--- config.mk ---
export PLATFORM = ihp-sg13g2
export DESIGN_NAME = lsu_mem_initiator
export DESIGN_NICKNAME = d
export VERILOG_FILES = /design/src/rtl/lsu_mem_initiator.sv
export SDC_FILE = /design/constraint.sdc
export NUM_CORES = 1
export LEC_CHECK = 0
export BUFFER_PORTS_ARGS = -buffer_cell sg13g2_buf_2
export CAP_MARGIN = 20
export CORE_MARGIN = 24
export CORE_UTILIZATION = 45
export DETAILED_ROUTE_END_ITERATION = 16
export MAX_ROUTING_LAYER = Metal4
export PLACE_DENSITY = 0.72
export SYNTH_ARGS = -nofsm -noshare
export SYNTH_HDL_FRONTEND = slang
export SYNTH_SLANG_ARGS = --single-unit
--- constraint.sdc ---
create_clock -name clk_i -period 2.5 [get_ports clk_i]
set_clock_uncertainty 0.05 [all_clocks]
set_input_delay 0.125 -clock clk_i [delete_from_list [all_inputs] [get_ports clk_i]]
set_output_delay 0.125 -clock clk_i [all_outputs]
set_load 0.005 [all_outputs]
--- src/rtl/lsu_mem_initiator.sv ---
// RV32 load/store initiator towards a word-wide, byte-enabled data memory.
// Define LSU_MISALIGN_EN to split misaligned accesses into two word beats.
module lsu_mem_initiator #(
   parameter int ADDR_W = 13
) (
   input  logic              clk_i,
   input  logic              rst_ni,
   input  logic              req_valid_i,
   output logic              req_ready_o,
   input  logic              req_we_i,
   input  logic [2:0]        req_funct3_i,
   input  logic [ADDR_W-1:0] req_addr_i,
   input  logic [31:0]       req_wdata_i,
   output logic              rsp_valid_o,
   output logic [31:0]       rsp_rdata_o,
   output logic              rsp_err_o,
   output logic              mem_req_o,
   input  logic              mem_gnt_i,
   output logic              mem_we_o,
   output logic [ADDR_W-3:0] mem_addr_o,
   output logic [3:0]        mem_be_o,
   output logic [31:0]       mem_wdata_o,
   input  logic              mem_rvalid_i,
   input  logic [31:0]       mem_rdata_i
);
   localparam int WA_W = ADDR_W - 2;
   localparam logic [2:0] S_IDLE  = 3'd0;
   localparam logic [2:0] S_REQ0  = 3'd1;
   localparam logic [2:0] S_WAIT0 = 3'd2;
   localparam logic [2:0] S_RESP  = 3'd5;
`ifdef LSU_MISALIGN_EN
   localparam logic [2:0] S_REQ1  = 3'd3;
   localparam logic [2:0] S_WAIT1 = 3'd4;
   localparam int BUF_W = 64;
`else
   localparam int BUF_W = 32;
`endif
   localparam int BE_W = BUF_W / 8;

   logic [2:0]       r_state;
   logic [2:0]       w_state_next;
   logic             r_we;
   logic [2:0]       r_funct3;
   logic [1:0]       r_off;
   logic             r_err;
   logic [BUF_W-1:0] r_buf;
`ifdef LSU_MISALIGN_EN
   logic             r_split;
   logic [3:0]       r_be1;
   logic [31:0]      r_wdata1;
   logic             w_to_req1;
`endif

   logic             w_accept;
   logic             w_legal;
   logic             w_misalign;
   logic             w_err;
   logic [1:0]       w_off;
   logic [2:0]       w_size;
   logic [3:0]       w_mask;
   logic [BUF_W-1:0] w_wide;
   logic [BE_W-1:0]  w_be;
   logic [31:0]      w_lo;
   logic [31:0]      w_ext;

   assign req_ready_o = (r_state == S_IDLE);
   assign w_accept    = req_valid_i && req_ready_o;
   assign w_off       = req_addr_i[1:0];

   always_comb begin
      w_size = 3'd4;
      w_mask = 4'hF;
      case (req_funct3_i[1:0])
         2'd0: begin
            w_size = 3'd1;
            w_mask = 4'h1;
         end
         2'd1: begin
            w_size = 3'd2;
            w_mask = 4'h3;
         end
         default: ;
      endcase
   end

   // Loads allow 0,1,2,4,5; stores allow 0,1,2.
   assign w_legal = req_we_i ? (req_funct3_i <= 3'd2)
                             : ((req_funct3_i != 3'd3) && (req_funct3_i[2:1] != 2'b11));
   assign w_misalign = ({1'b0, w_off} + w_size) > 3'd4;
`ifdef LSU_MISALIGN_EN
   assign w_err = !w_legal;
`else
   assign w_err = !w_legal || w_misalign;
`endif

   // Upper half of the shifted data/lane mask belongs to the second beat.
   assign w_wide = BUF_W'(req_wdata_i) << {w_off, 3'b000};
   assign w_be   = BE_W'(w_mask) << w_off;

   always_comb begin
      w_state_next = r_state;
      case (r_state)
         S_IDLE: begin
            if (w_accept) w_state_next = w_err ? S_RESP : S_REQ0;
         end
         S_REQ0: begin
            if (mem_gnt_i) begin
               if (!r_we) w_state_next = S_WAIT0;
`ifdef LSU_MISALIGN_EN
               else if (r_split) w_state_next = S_REQ1;
`endif
               else w_state_next = S_RESP;
            end
         end
         S_WAIT0: begin
`ifdef LSU_MISALIGN_EN
            if (mem_rvalid_i) w_state_next = r_split ? S_REQ1 : S_RESP;
`else
            if (mem_rvalid_i) w_state_next = S_RESP;
`endif
         end
`ifdef LSU_MISALIGN_EN
         S_REQ1: begin
            if (mem_gnt_i) w_state_next = r_we ? S_RESP : S_WAIT1;
         end
         S_WAIT1: begin
            if (mem_rvalid_i) w_state_next = S_RESP;
         end
`endif
         S_RESP:  w_state_next = S_IDLE;
         default: w_state_next = S_IDLE;
      endcase
   end

`ifdef LSU_MISALIGN_EN
   assign w_to_req1 = (w_state_next == S_REQ1) && (r_state != S_REQ1);
`endif

   always_ff @(posedge clk_i or negedge rst_ni) begin
      if (!rst_ni) begin
         r_state     <= S_IDLE;
         r_we        <= 1'b0;
         r_funct3    <= 3'd0;
         r_off       <= 2'd0;
         r_err       <= 1'b0;
         r_buf       <= '0;
         mem_we_o    <= 1'b0;
         mem_addr_o  <= '0;
         mem_be_o    <= 4'h0;
         mem_wdata_o <= 32'h0;
`ifdef LSU_MISALIGN_EN
         r_split     <= 1'b0;
         r_be1       <= 4'h0;
         r_wdata1    <= 32'h0;
`endif
      end else begin
         r_state <= w_state_next;
         if (w_accept) begin
            r_we        <= req_we_i;
            r_funct3    <= req_funct3_i;
            r_off       <= w_off;
            r_err       <= w_err;
            r_buf       <= '0;
            mem_we_o    <= req_we_i;
            mem_addr_o  <= req_addr_i[ADDR_W-1:2];
            mem_be_o    <= w_be[3:0];
            mem_wdata_o <= w_wide[31:0];
`ifdef LSU_MISALIGN_EN
            r_split     <= w_misalign;
            r_be1       <= w_be[7:4];
            r_wdata1    <= w_wide[63:32];
`endif
         end
         if ((r_state == S_WAIT0) && mem_rvalid_i) r_buf[31:0] <= mem_rdata_i;
`ifdef LSU_MISALIGN_EN
         // Word address wraps naturally at the top of memory.
         if (w_to_req1) begin
            mem_addr_o  <= mem_addr_o + WA_W'(1);
            mem_be_o    <= r_be1;
            mem_wdata_o <= r_wdata1;
         end
         if ((r_state == S_WAIT1) && mem_rvalid_i) r_buf[63:32] <= mem_rdata_i;
`endif
      end
   end

   assign mem_req_o = (r_state == S_REQ0)
`ifdef LSU_MISALIGN_EN
                   || (r_state == S_REQ1)
`endif
                   ;

   assign w_lo = 32'(r_buf >> {r_off, 3'b000});

   always_comb begin
      w_ext = w_lo;
      case (r_funct3)
         3'd0:    w_ext = {{24{w_lo[7]}}, w_lo[7:0]};
         3'd1:    w_ext = {{16{w_lo[15]}}, w_lo[15:0]};
         3'd4:    w_ext = {24'h0, w_lo[7:0]};
         3'd5:    w_ext = {16'h0, w_lo[15:0]};
         default: w_ext = w_lo;
      endcase
   end

   assign rsp_valid_o = (r_state == S_RESP);
   assign rsp_err_o   = rsp_valid_o && r_err;
   assign rsp_rdata_o = (rsp_valid_o && !r_we && !r_err) ? w_ext : 32'h0;

endmodule

### Word-level counts from Yosys, hierarchy flattened

Index checks and enable logic that the tools add are counted.

* register bits: 89
* bits in latches: 0
* memory bits (writable): 0
* ROM bits: 0
* input bits: 86
* output and inout port bits: 84
* logic and storage cells: 55
* memories kept: 0

* add/sub/neg operators: 1
* multipliers: 0
* divide/modulo/power cells: 0
* magnitude comparators: 2
* equality and inequality tests: 12
* shifts and indexed selects: 3
* multiplexer cells: 13
* bitwise gates (word level): 0
* reductions and logical operators: 15

Operator list (count)
* $pmux 32 s4: 1
* $mux 32: 3
* $shl 32x5->32: 1
* $shr 32x5->32: 1
* $mux 3: 5
* $eq 3x3->1 const B: 3
* $pmux 3 s3: 1
* $pmux 4 s2: 1
* $eq 3x1->1 const B: 2
* $logic_and 1x1->1: 6
* $logic_not 3->1: 2
* $pmux 3 s2: 1
* $ne 2x1->1 const B: 2
* $ne 2x2->1 const B: 2
* $shl 4x2->4: 1
* $add 2x3->3: 1
* $eq 3x2->1 const B: 1
* $gt 3x3->1 const B: 1
* $le 3x2->1 const B: 1
* $logic_not 1->1: 3
* $ne 3x2->1 const B: 1
* $reduce_and 3->1: 1
* $eq 2x1->1 const B: 1
* $logic_not 2->1: 1
* other kinds (3): 3

### Longest topological paths before layout

Gate-level depths: netlist of the first run.

* depth after elaboration: 8
* gate-level depth with buffers: 8
* mapped depth without buffers: 4

### Worst setup path after synthesis of the first run

Ideal clock, no wire load.

* path type: register to output
* from: register r_off[1]
* to: output port rsp_rdata_o[20]
* arrival: 874 ps
* data required time: 2325 ps
* setup slack: 1451 ps
* stages on the path, launching flop included: 8
* buffers on the path: 3
* cell sequence: dfrbpq_1 buf_16 mux2_2 nand2b_1 nand4_1 buf_4 buf_16 a21oi_2

* longest elaborated chain between the ends: 3

Ends and longest elaborated chain
* start, declared: RTL line 44 `logic [1:0] r_off;`
* start signal, assigned: RTL line 161 `r_off <= w_off;`
* $shr 32x5->32: RTL line 193 `assign w_lo = 32'(r_buf >> {r_off, 3'b000});`
* $pmux 32 s4: RTL line 197 `case (r_funct3)`
* $mux 32: RTL line 208 `assign rsp_rdata_o = (rsp_valid_o && !r_we && !r_err) ? w_ext : 32'h0;`
* end, declared: RTL line 15 `output logic [31:0] rsp_rdata_o,`

Every way passes these cells.

### Final worst setup path of the first run

* from: register r_off[0]
* to: output port rsp_rdata_o[30]

The elaborated chain is that of the path after synthesis.

==> metrics, run 1 <==
num ports=170; Finished Core Util=0.614; clk buf depth=2; die area=36500 sq um; vias in the first global route=4955; first-pass GRT wire length=34900 um; # diodes=0; Mapped Cells=539; Syn Nets=625; max-fanout violation count=1; Worst setup SP type=flop; worst setup margin=591 ps; HPWL Detailed=18500 um; routed via count=4736; Max VDD drop=6.66 mV; Reg2Reg Setup Slack=1040 ps; chip height=191 um; ranking of synthesized cells by area=dfrbpq_1 47%, mux2_1 12%, o21ai_1 5.8%, nand3_1 3.4%, nand2_1 3.4%; Worst Hold End=r_state[1]; clk sinks=89; crit share post-route=0.764; routed wire length per instance=28.8 um; worst skew pair latency=300 ps; library cells used by synthesis=30; Hold Startpoint=mem_rvalid_i; global route total overflow=0; RR Endpoint=r_buf[16]; antenna violations before repair=0; Area growth, synth to finish=33.0%; Syn. warnings=1; Final Max Tran Viols=0; power density cells=489 nW/um^2; worst slack, placed=899 ps; commonest non-fill, non-tap cell in the layout=buf_2; share of the synthesized area in the top cell type=0.474; DR WL Metal3=10100 um; Slew Limit Headroom=0.891; Syn Area/Cell=17.1 sq um; clk slew on worst S/H paths=30 ps; Fin Setup TNS=0 ps; critical path capture point type=output port; commonest non-fill, non-tap cells in the layout=169 x buf_2, 89 x dfrbpq_1, 64 x buf_1; I/O Buffers=169; WHS Path Cells=3; worst-margin pin slew=274 ps; Core Region=19900 sq um; leak pwr=584 nW; post-synthesis sequential area ratio=0.474; total power=5.98 mW; tapcell count=0; outcome=finished with violations; CP max FO=8; All-Layer GR Usage=0.118; Worst R2R Start=r_state[1]; Metal4 wire len=855 um; placed cell count=726; share of layout cells above drive strength 1=0.253; Yosys reg bits=89; row count=37; Worst EP required=2330 ps; Synth Cell Area=9200 sq um; fmax=524 MHz; root buffer cell=buf_8; DRC violations left=0; Vias/cell=5.85; crit path DAT=1730 ps; Post CTS Setup Buffer Count=0; R2R depth=7; DRT Metal2 WL=12300 um; Num CTS Buffers=17; H-tree levels=4; post-route ant nets=0; DRT Wirelength=23300 um; Final Critical Period=1910 ps; fin nets=891; final setup vio count=0; first-pass iteration count of the detailed router=4; Initial DRC Count=278; worst hold path type=in2reg; failing checks=fanout limit; Chip Width=191 um; RePlAce Congestion=0.726; Starting Density=0.462; max_cap viols=0; final hold violation count=0; largest net degree at the start of global routing=17; RSZ-0062 raised after global routing=no; CTS tree=done; largest area contributor in the netlist=dfrbpq_1; fin cells=810; Crit Path Category=reg2out
==> worst max-delay path, stage by stage, from the launching register on <==
cell and delay, ps:
dfrbpq_1 220, buf_1 190, xor2_1 120, nand2b_1 50, nand4_1 260, buf_1 180
buf_1 200, a21oi_1 120, buf_2 100
==> cell type report <==
class	instances	area, sq um
Clock buffer	17	749
Clock inverter	7	38.1
Fill cell	1000	7700
Inverter	48	263
Multi-Input combinational cell	356	3850
Sequential cell	89	4360
Timing Repair Buffer	293	2980
==> power breakdown <==
group          internal (mW)  switching, mW
logic                  0.828          0.779
clock network          0.965          0.444
registers               2.71          0.259
==> repair_timing <==
item,in CTS,in global routing
hold endpoints to repair,58,2
endpoints found under the setup margin,0,0
gates resized for setup,0,0
hold buffers,58,2
==> state kept, by name, summed over array words and instances (netlist names) <==
| register | cells |
|---|---|
| mem_addr_o | 11 |
| r_off | 2 |
| r_state | 3 |
| r_err | 1 |
| mem_be_o | 4 |
| r_buf | 32 |
| r_we | 1 |
| r_funct3 | 3 |
| mem_wdata_o | 32 |
==> how the worst max path moves through the flow <==
| stage | startpoint | to | slack (ps) | cells past startpoint |
|---|---|---|---|---|
| floorplan | r_off[1] | rsp_rdata_o[20] | 1450 | 7 |
| global placement | r_off[0] | rsp_rdata_o[30] | 980 | 8 |
| detailed placement | r_off[0] | rsp_rdata_o[30] | 900 | 8 |
| CTS | r_off[0] | rsp_rdata_o[30] | 570 | 8 |
| global route | r_off[0] | rsp_rdata_o[30] | 390 | 8 |
| finish | r_off[0] | rsp_rdata_o[30] | 590 | 8 |
==> cells in the mapped netlist, drive strengths merged <==
| cell type | count |
|---|---|
| dfrbpq | 89 |
| mux2 | 64 |
| o21ai | 59 |
| inv | 48 |
| buf | 46 |
| nand2 | 44 |
| nor2 | 42 |
| nand3 | 35 |
| a21oi | 31 |
| nor3 | 24 |
| nor2b | 11 |
| a21o | 10 |
| a22oi | 10 |
| nand2b | 9 |
| a221oi | 8 |
| and2 | 4 |
| nand3b | 2 |
| nand4 | 1 |
| or3 | 1 |
| xor2 | 1 |
==> through the flow <==
step,cell area [sq um],hold WS (ps)
3_3_place_gp,10500,220
5_1_grt,12200,8.69
3_5_place_dp,10500,225
4_1_cts,12200,1.49
2_1_floorplan,9200,172
6_report,12200,24.1
==> layer usage <==
metal / vias to the layer above / share of wire / GRT usage
Metal1: 2440 / - / -
Metal2: 2166 / 0.53 / 0.214
Metal3: 130 / 0.43 / 0.134
Metal4: 0 / 0.037 / 0.00221
Metal5: - / 0 / -
==> cells by family (layout without fill, tap and decap cells) <==
logic type | count (synthesis) | count (layout) | synth area share
AO/OA/AOI/OAI | 118 | 118 | 0.133
multiplexers | 64 | 64 | 0.126
flip-flops | 89 | 89 | 0.474
AND/OR/NAND/NOR | 173 | 173 | 0.158
XOR/XNOR | 1 | 1 | 0.00158
buffers and inverters | 94 | 365 | 0.108
(Power assumes the default switching activity.)
==> inputs of run 2 (changes only) <==
ABC_AREA = 1   (was not set)
PLACE_DENSITY = 0.73   (was 0.72)
clock period = 1.9 ns   (was 2.5 ns; I/O delays follow)
==> run 2 against run 1 <==
The run still ends with fanout limit unresolved. Sequential power rose by 35%. Via count rose by 9.3%. Clock power rose by 31%. Clock-buffer cell count did not move. Highest routed layer unchanged.
==> metrics, run 2 <==
outcome=finished with violations; failing checks=fanout limit; clk sinks=89; Worst setup SP type=flop; antenna violations before repair=0; Final Max Tran Viols=0; largest net degree at the start of global routing=17; crit share post-route=0.921; routed wire length per instance=26.7 um; library cells used by synthesis=27; R2R depth=8; RePlAce Congestion=0.712; first-pass GRT wire length=36700 um; Num CTS Buffers=17; ranking of synthesized cells by area=dfrbpq_1 48%, nand2_1 12%, o21ai_1 11%, inv_1 4.6%, mux2_1 4.2%; critical path capture point type=output port; commonest non-fill, non-tap cells in the layout=171 x buf_2, 148 x nand2_1, 113 x o21ai_1; Reg2Reg Setup Slack=510 ps; Vias/cell=5.69; share of the synthesized area in the top cell type=0.482; commonest non-fill, non-tap cell in the layout=buf_2; fmax=571 MHz; Core Region=19300 sq um; clk slew on worst S/H paths=30 ps; worst hold path type=in2reg; Yosys reg bits=89; CP max FO=8; placed cell count=823; global route total overflow=0; All-Layer GR Usage=0.125; Worst path depth=8; Syn Area/Cell=14.5 sq um; fin nets=991; post-synthesis sequential area ratio=0.482; count leader, synth=nand2_1; num ports=170; Starting Density=0.470; WHS Path Cells=3; RR Endpoint=mem_wdata_o[4]; Initial DRC Count=406; H-tree levels=4; root buffer cell=buf_8; worst skew pair latency=300 ps; final hold slack=13.0 ps; top flop regs=mem_wdata_o: 32 flops, r_buf: 32 flops, mem_addr_o: 11 flops; Hold Startpoint=req_wdata_i[11]; DRT Wirelength=24300 um; Area growth, synth to finish=37.3%; slowest stage delay, CP=250 ps; first-pass iteration count of the detailed router=4; synth cell count leaders=148 x nand2_1, 113 x o21ai_1, 89 x dfrbpq_1, 77 x inv_1, 27 x a21oi_1; max_cap viols=0; Critical path buffers and inverters=4; Syn. warnings=1; final setup vio count=0; chip height=190 um; vias in the first global route=5303; slowest CP cell=dfrbpq_1; share of layout cells above drive strength 1=0.234; RSZ-0062 raised after global routing=no; crit-path leading delay family=buffers and inverters; clk buf depth=2; Max VDD drop=8.39 mV; post-route ant nets=0; # diodes=0; Crit Path Category=reg2out; Final Critical Period=1750 ps; Worst Hold End=mem_wdata_o[19]; max-fanout violation count=1; Mapped Cells=623; I/O Buffers=169; Slew Limit Headroom=0.874; Fin Setup TNS=0 ps; worst-margin pin slew=317 ps; fin cells=910; total power=8.08 mW; tapcell count=0; CP most frequent cell=buf_1; CTS tree=done; Chip Width=190 um; Worst R2R Start=r_state[2]; DRC violations left=0; leak pwr=526 nW; power density cells=650 nW/um^2; Fillers=966; die area=36000 sq um; row count=36; routed via count=5178; HPWL Detailed=19300 um; Synth Cell Area=9050 sq um; largest area contributor in the netlist=dfrbpq_1; Synth Flop Type=dfrbpq_1; critical path, cell by cell=buf_1 -> buf_1 -> buf_1 -> mux2_1 -> nand2_1 -> nor2b_1 -> nor2b_1 -> buf_2; Syn Nets=709; crit path DAT=1610 ps; final hold violation count=0; Worst EP required=1750 ps
run 2: cell types whose count changed after synthesis, moves of 14 or more:
cell,before,now
inv_1,47,77
o21ai_1,59,113
nor3_1,24,6
nand2_1,43,148
buf_4,18,4
nor2b_1,8,25
mux2_1,63,21
nor2_1,39,9
run 2: worst max-delay path by stage:
| stage | start | to | slack (ps) |
|---|---|---|---|
| 3_5_place_dp | r_off[1] | rsp_rdata_o[16] | 400 |
| 5_1_grt | r_off[0] | rsp_rdata_o[17] | 4 |
| 6_report | r_off[0] | rsp_rdata_o[16] | 150 |
| 4_1_cts | r_off[1] | rsp_rdata_o[16] | 80 |
| 3_3_place_gp | r_off[0] | rsp_rdata_o[17] | 500 |
| 2_1_floorplan | r_off[1] | rsp_rdata_o[24] | 910 |
run 2: layer usage:
metal	track usage	wire [um]	vias up
Metal5	-	0	-
Metal1	-	-	2644
Metal3	0.131	10100	134
Metal2	0.237	13300	2400
Metal4	0.00406	908	0
run 2: cell type report:
type                    instances  area [sq um]  share of cell area
inverters                      83           494              0.0397
flip-flops and latches         89          4360               0.351
clock inverters                 7          38.1             0.00306
repair buffers                300          3050               0.245
multi-input cells             414          3740               0.301
clock buffers                  17           749              0.0603
run 2: logic make-up (layout without fill, tap and decap cells):
| logic type | count (synthesis) | count (layout) | share of synthesized area |
|---|---|---|---|
| AO/OA/AOI/OAI | 150 | 150 | 0.153 |
| flip-flops | 89 | 89 | 0.482 |
| buffers and inverters | 120 | 407 | 0.105 |
| AND/OR/NAND/NOR | 243 | 243 | 0.219 |
| multiplexers | 21 | 21 | 0.0421 |
run 2: stage by stage:
step,worst slack [ps],cell area [sq um],utilization
2_1_floorplan,909,9050,-
3_3_place_gp,504,10600,0.552
3_5_place_dp,403,10600,0.552
4_1_cts,77.4,12400,0.644
5_1_grt,3.73,12400,0.645
6_report,150,12400,0.645
run 2: what timing repair did:
action,4_1_cts,5_1_grt
hold buffers,61,0
resized for setup,0,1
endpoints found under the hold margin,61,0
setup buffers,0,2
endpoints found under the setup margin,0,16
run 2: worst min-delay path: cells and delay by family:
kind | cells | cell delay (ps)
buffers and inverters | 1 | 60
AO/OA/AOI/OAI | 2 | 160
run 2: report_power, final:
| part | total [mW] | internal, mW | switching, mW |
|---|---|---|---|
| registers | 4.02 | 3.66 | 0.363 |
| clock network | 1.85 | 1.27 | 0.581 |
| logic | 2.21 | 1.02 | 1.19 |
==> inputs of run 3 (changes only) <==
MAX_ROUTING_LAYER = not set   (was Metal4)
==> run 3 against run 2 <==
The run still ends with fanout limit unresolved. Clock-buffer cell count unchanged. Via count down 0.46%. Die area unchanged. Sequential cell count unchanged. Sequential share of layout area about the same. Combinational power about the same. First-iteration DRC count up 7.6%. Cell count unchanged. Maximum frequency up 3.5%. Worst hold slack worse by 5.9 ps. Non-clock buffer count unchanged. Critical endpoint unchanged.
==> metrics, run 3 (synthesis results as in run 2) <==
outcome=finished with violations; failing checks=fanout limit; global route total overflow=0; clk sinks=89; final setup vio count=0; DRC violations left=0; crit share post-route=0.890; max_cap viols=0; Worst EP required=1750 ps; Final Critical Period=1690 ps; Metal4 wire len=997 um; Worst R2R Start=r_state[2]; max-fanout violation count=1; fin cells=910; Finished Core Util=0.645; # diodes=0; first-pass GRT wire length=36600 um; worst skew pair latency=300 ps; RSZ-0062 raised after global routing=no; final hold violation count=0; Area growth, synth to finish=37.4%; Slew Limit Headroom=0.874; RR Endpoint=mem_wdata_o[5]; placed cell count=823; share of layout cells above drive strength 1=0.235; R2R depth=8; Chip Width=190 um; Worst Hold End=mem_wdata_o[19]; worst hold path type=in2reg; commonest non-fill, non-tap cells in the layout=172 x buf_2, 148 x nand2_1, 113 x o21ai_1; worst slack, placed=403 ps; row count=36; worst setup margin=209 ps; All-Layer GR Usage=0.0899; Fillers=965; Reg2Reg Setup Slack=510 ps; HPWL Detailed=19300 um; WHS Path Cells=3; antenna violations before repair=0; Initial DRC Count=437; DRT Wirelength=24300 um; Vias/cell=5.66; tapcell count=0; Worst setup SP type=flop; num ports=170; Starting Density=0.470; clk buf depth=2; crit path DAT=1550 ps; clk slew on worst S/H paths=30 ps; DRT Metal2 WL=13200 um; root buffer cell=buf_8; routed wire length per instance=26.7 um; vias in the first global route=5281; chip height=190 um; post-route ant nets=0; CTS tree=done; Max VDD drop=8.40 mV; Num CTS Buffers=17; Final Max Tran Viols=0; fin nets=991; commonest non-fill, non-tap cell in the layout=buf_2; power density cells=650 nW/um^2; die area=36000 sq um; Fin Setup TNS=0 ps; Core Region=19300 sq um; critical path capture point type=output port; H-tree levels=4; first-pass iteration count of the detailed router=4; DR WL Metal3=10100 um; routed via count=5154; CP max FO=8; leak pwr=526 nW; largest net degree at the start of global routing=17; Crit Path Category=reg2out; fmax=592 MHz; worst-margin pin slew=316 ps; Hold Startpoint=req_wdata_i[11]; RePlAce Congestion=0.567; top flop regs=mem_wdata_o: 32 flops, r_buf: 32 flops, mem_addr_o: 11 flops; I/O Buffers=169
## run 3: cell count changes in the layout (fill, tap and decap cells not counted)
cell / change
buf_2: +1
buf_1: -1
## run 3: worst max path at each step
stage / to / startpoint / depth (start not counted) / slack (ps)
final: rsp_rdata_o[16] / r_off[0] / 8 / 210
after global routing: rsp_rdata_o[30] / r_state[1] / 8 / 30
after CTS: rsp_rdata_o[16] / r_off[1] / 8 / 80
after global placement: rsp_rdata_o[17] / r_off[0] / 8 / 500
after detailed placement: rsp_rdata_o[16] / r_off[1] / 8 / 400
after floorplan: rsp_rdata_o[24] / r_off[1] / 9 / 910
## run 3: routing by layer
layer   track usage  share of wire
Metal2        0.237           0.54
Metal3        0.131           0.41
Metal5            0              0
Metal4      0.00418          0.041
## run 3: critical path, cell delays in order, from the launching register on
cell and delay, ps:
dfrbpq_1 250, buf_2 160, buf_1 160, buf_1 190
mux2_1 210, nand2_1 40, nor2b_1 100, nor2b_1 50
buf_2 80
## run 3: metrics by stage
stage               area (sq um)  hold slack (ps)  total power [mW]
floorplan                   9050              142              5.31
global placement           10600              220              6.07
detailed placement         10600              224              6.16
CTS                        12400             1.23              8.11
global route               12400             11.9              8.51
finish                     12400             7.11              8.08
## run 3: final cells by class
cell class              count  area [sq um]  area share
clock buffers              17           749      0.0603
clock inverters             7          38.1     0.00306
inverters                  83           494      0.0397
multi-input cells         414          3740       0.301
flip-flops and latches     89          4360       0.351
repair buffers            300          3050       0.245
## run 3: timing repair
| item | CTS | global route |
|---|---|---|
| endpoints found under the hold margin | 61 | 0 |
| endpoints found under the setup margin | 0 | 16 |
| gates resized for setup | 0 | 2 |
| hold buffers | 61 | 0 |
| setup buffers | 0 | 2 |
## run 3: report_power, final
group | switching (mW) | internal (mW)
clock | 0.580 | 1.27
combinational | 1.19 | 1.03
sequential | 0.364 | 3.66
total | 2.13 | 5.95
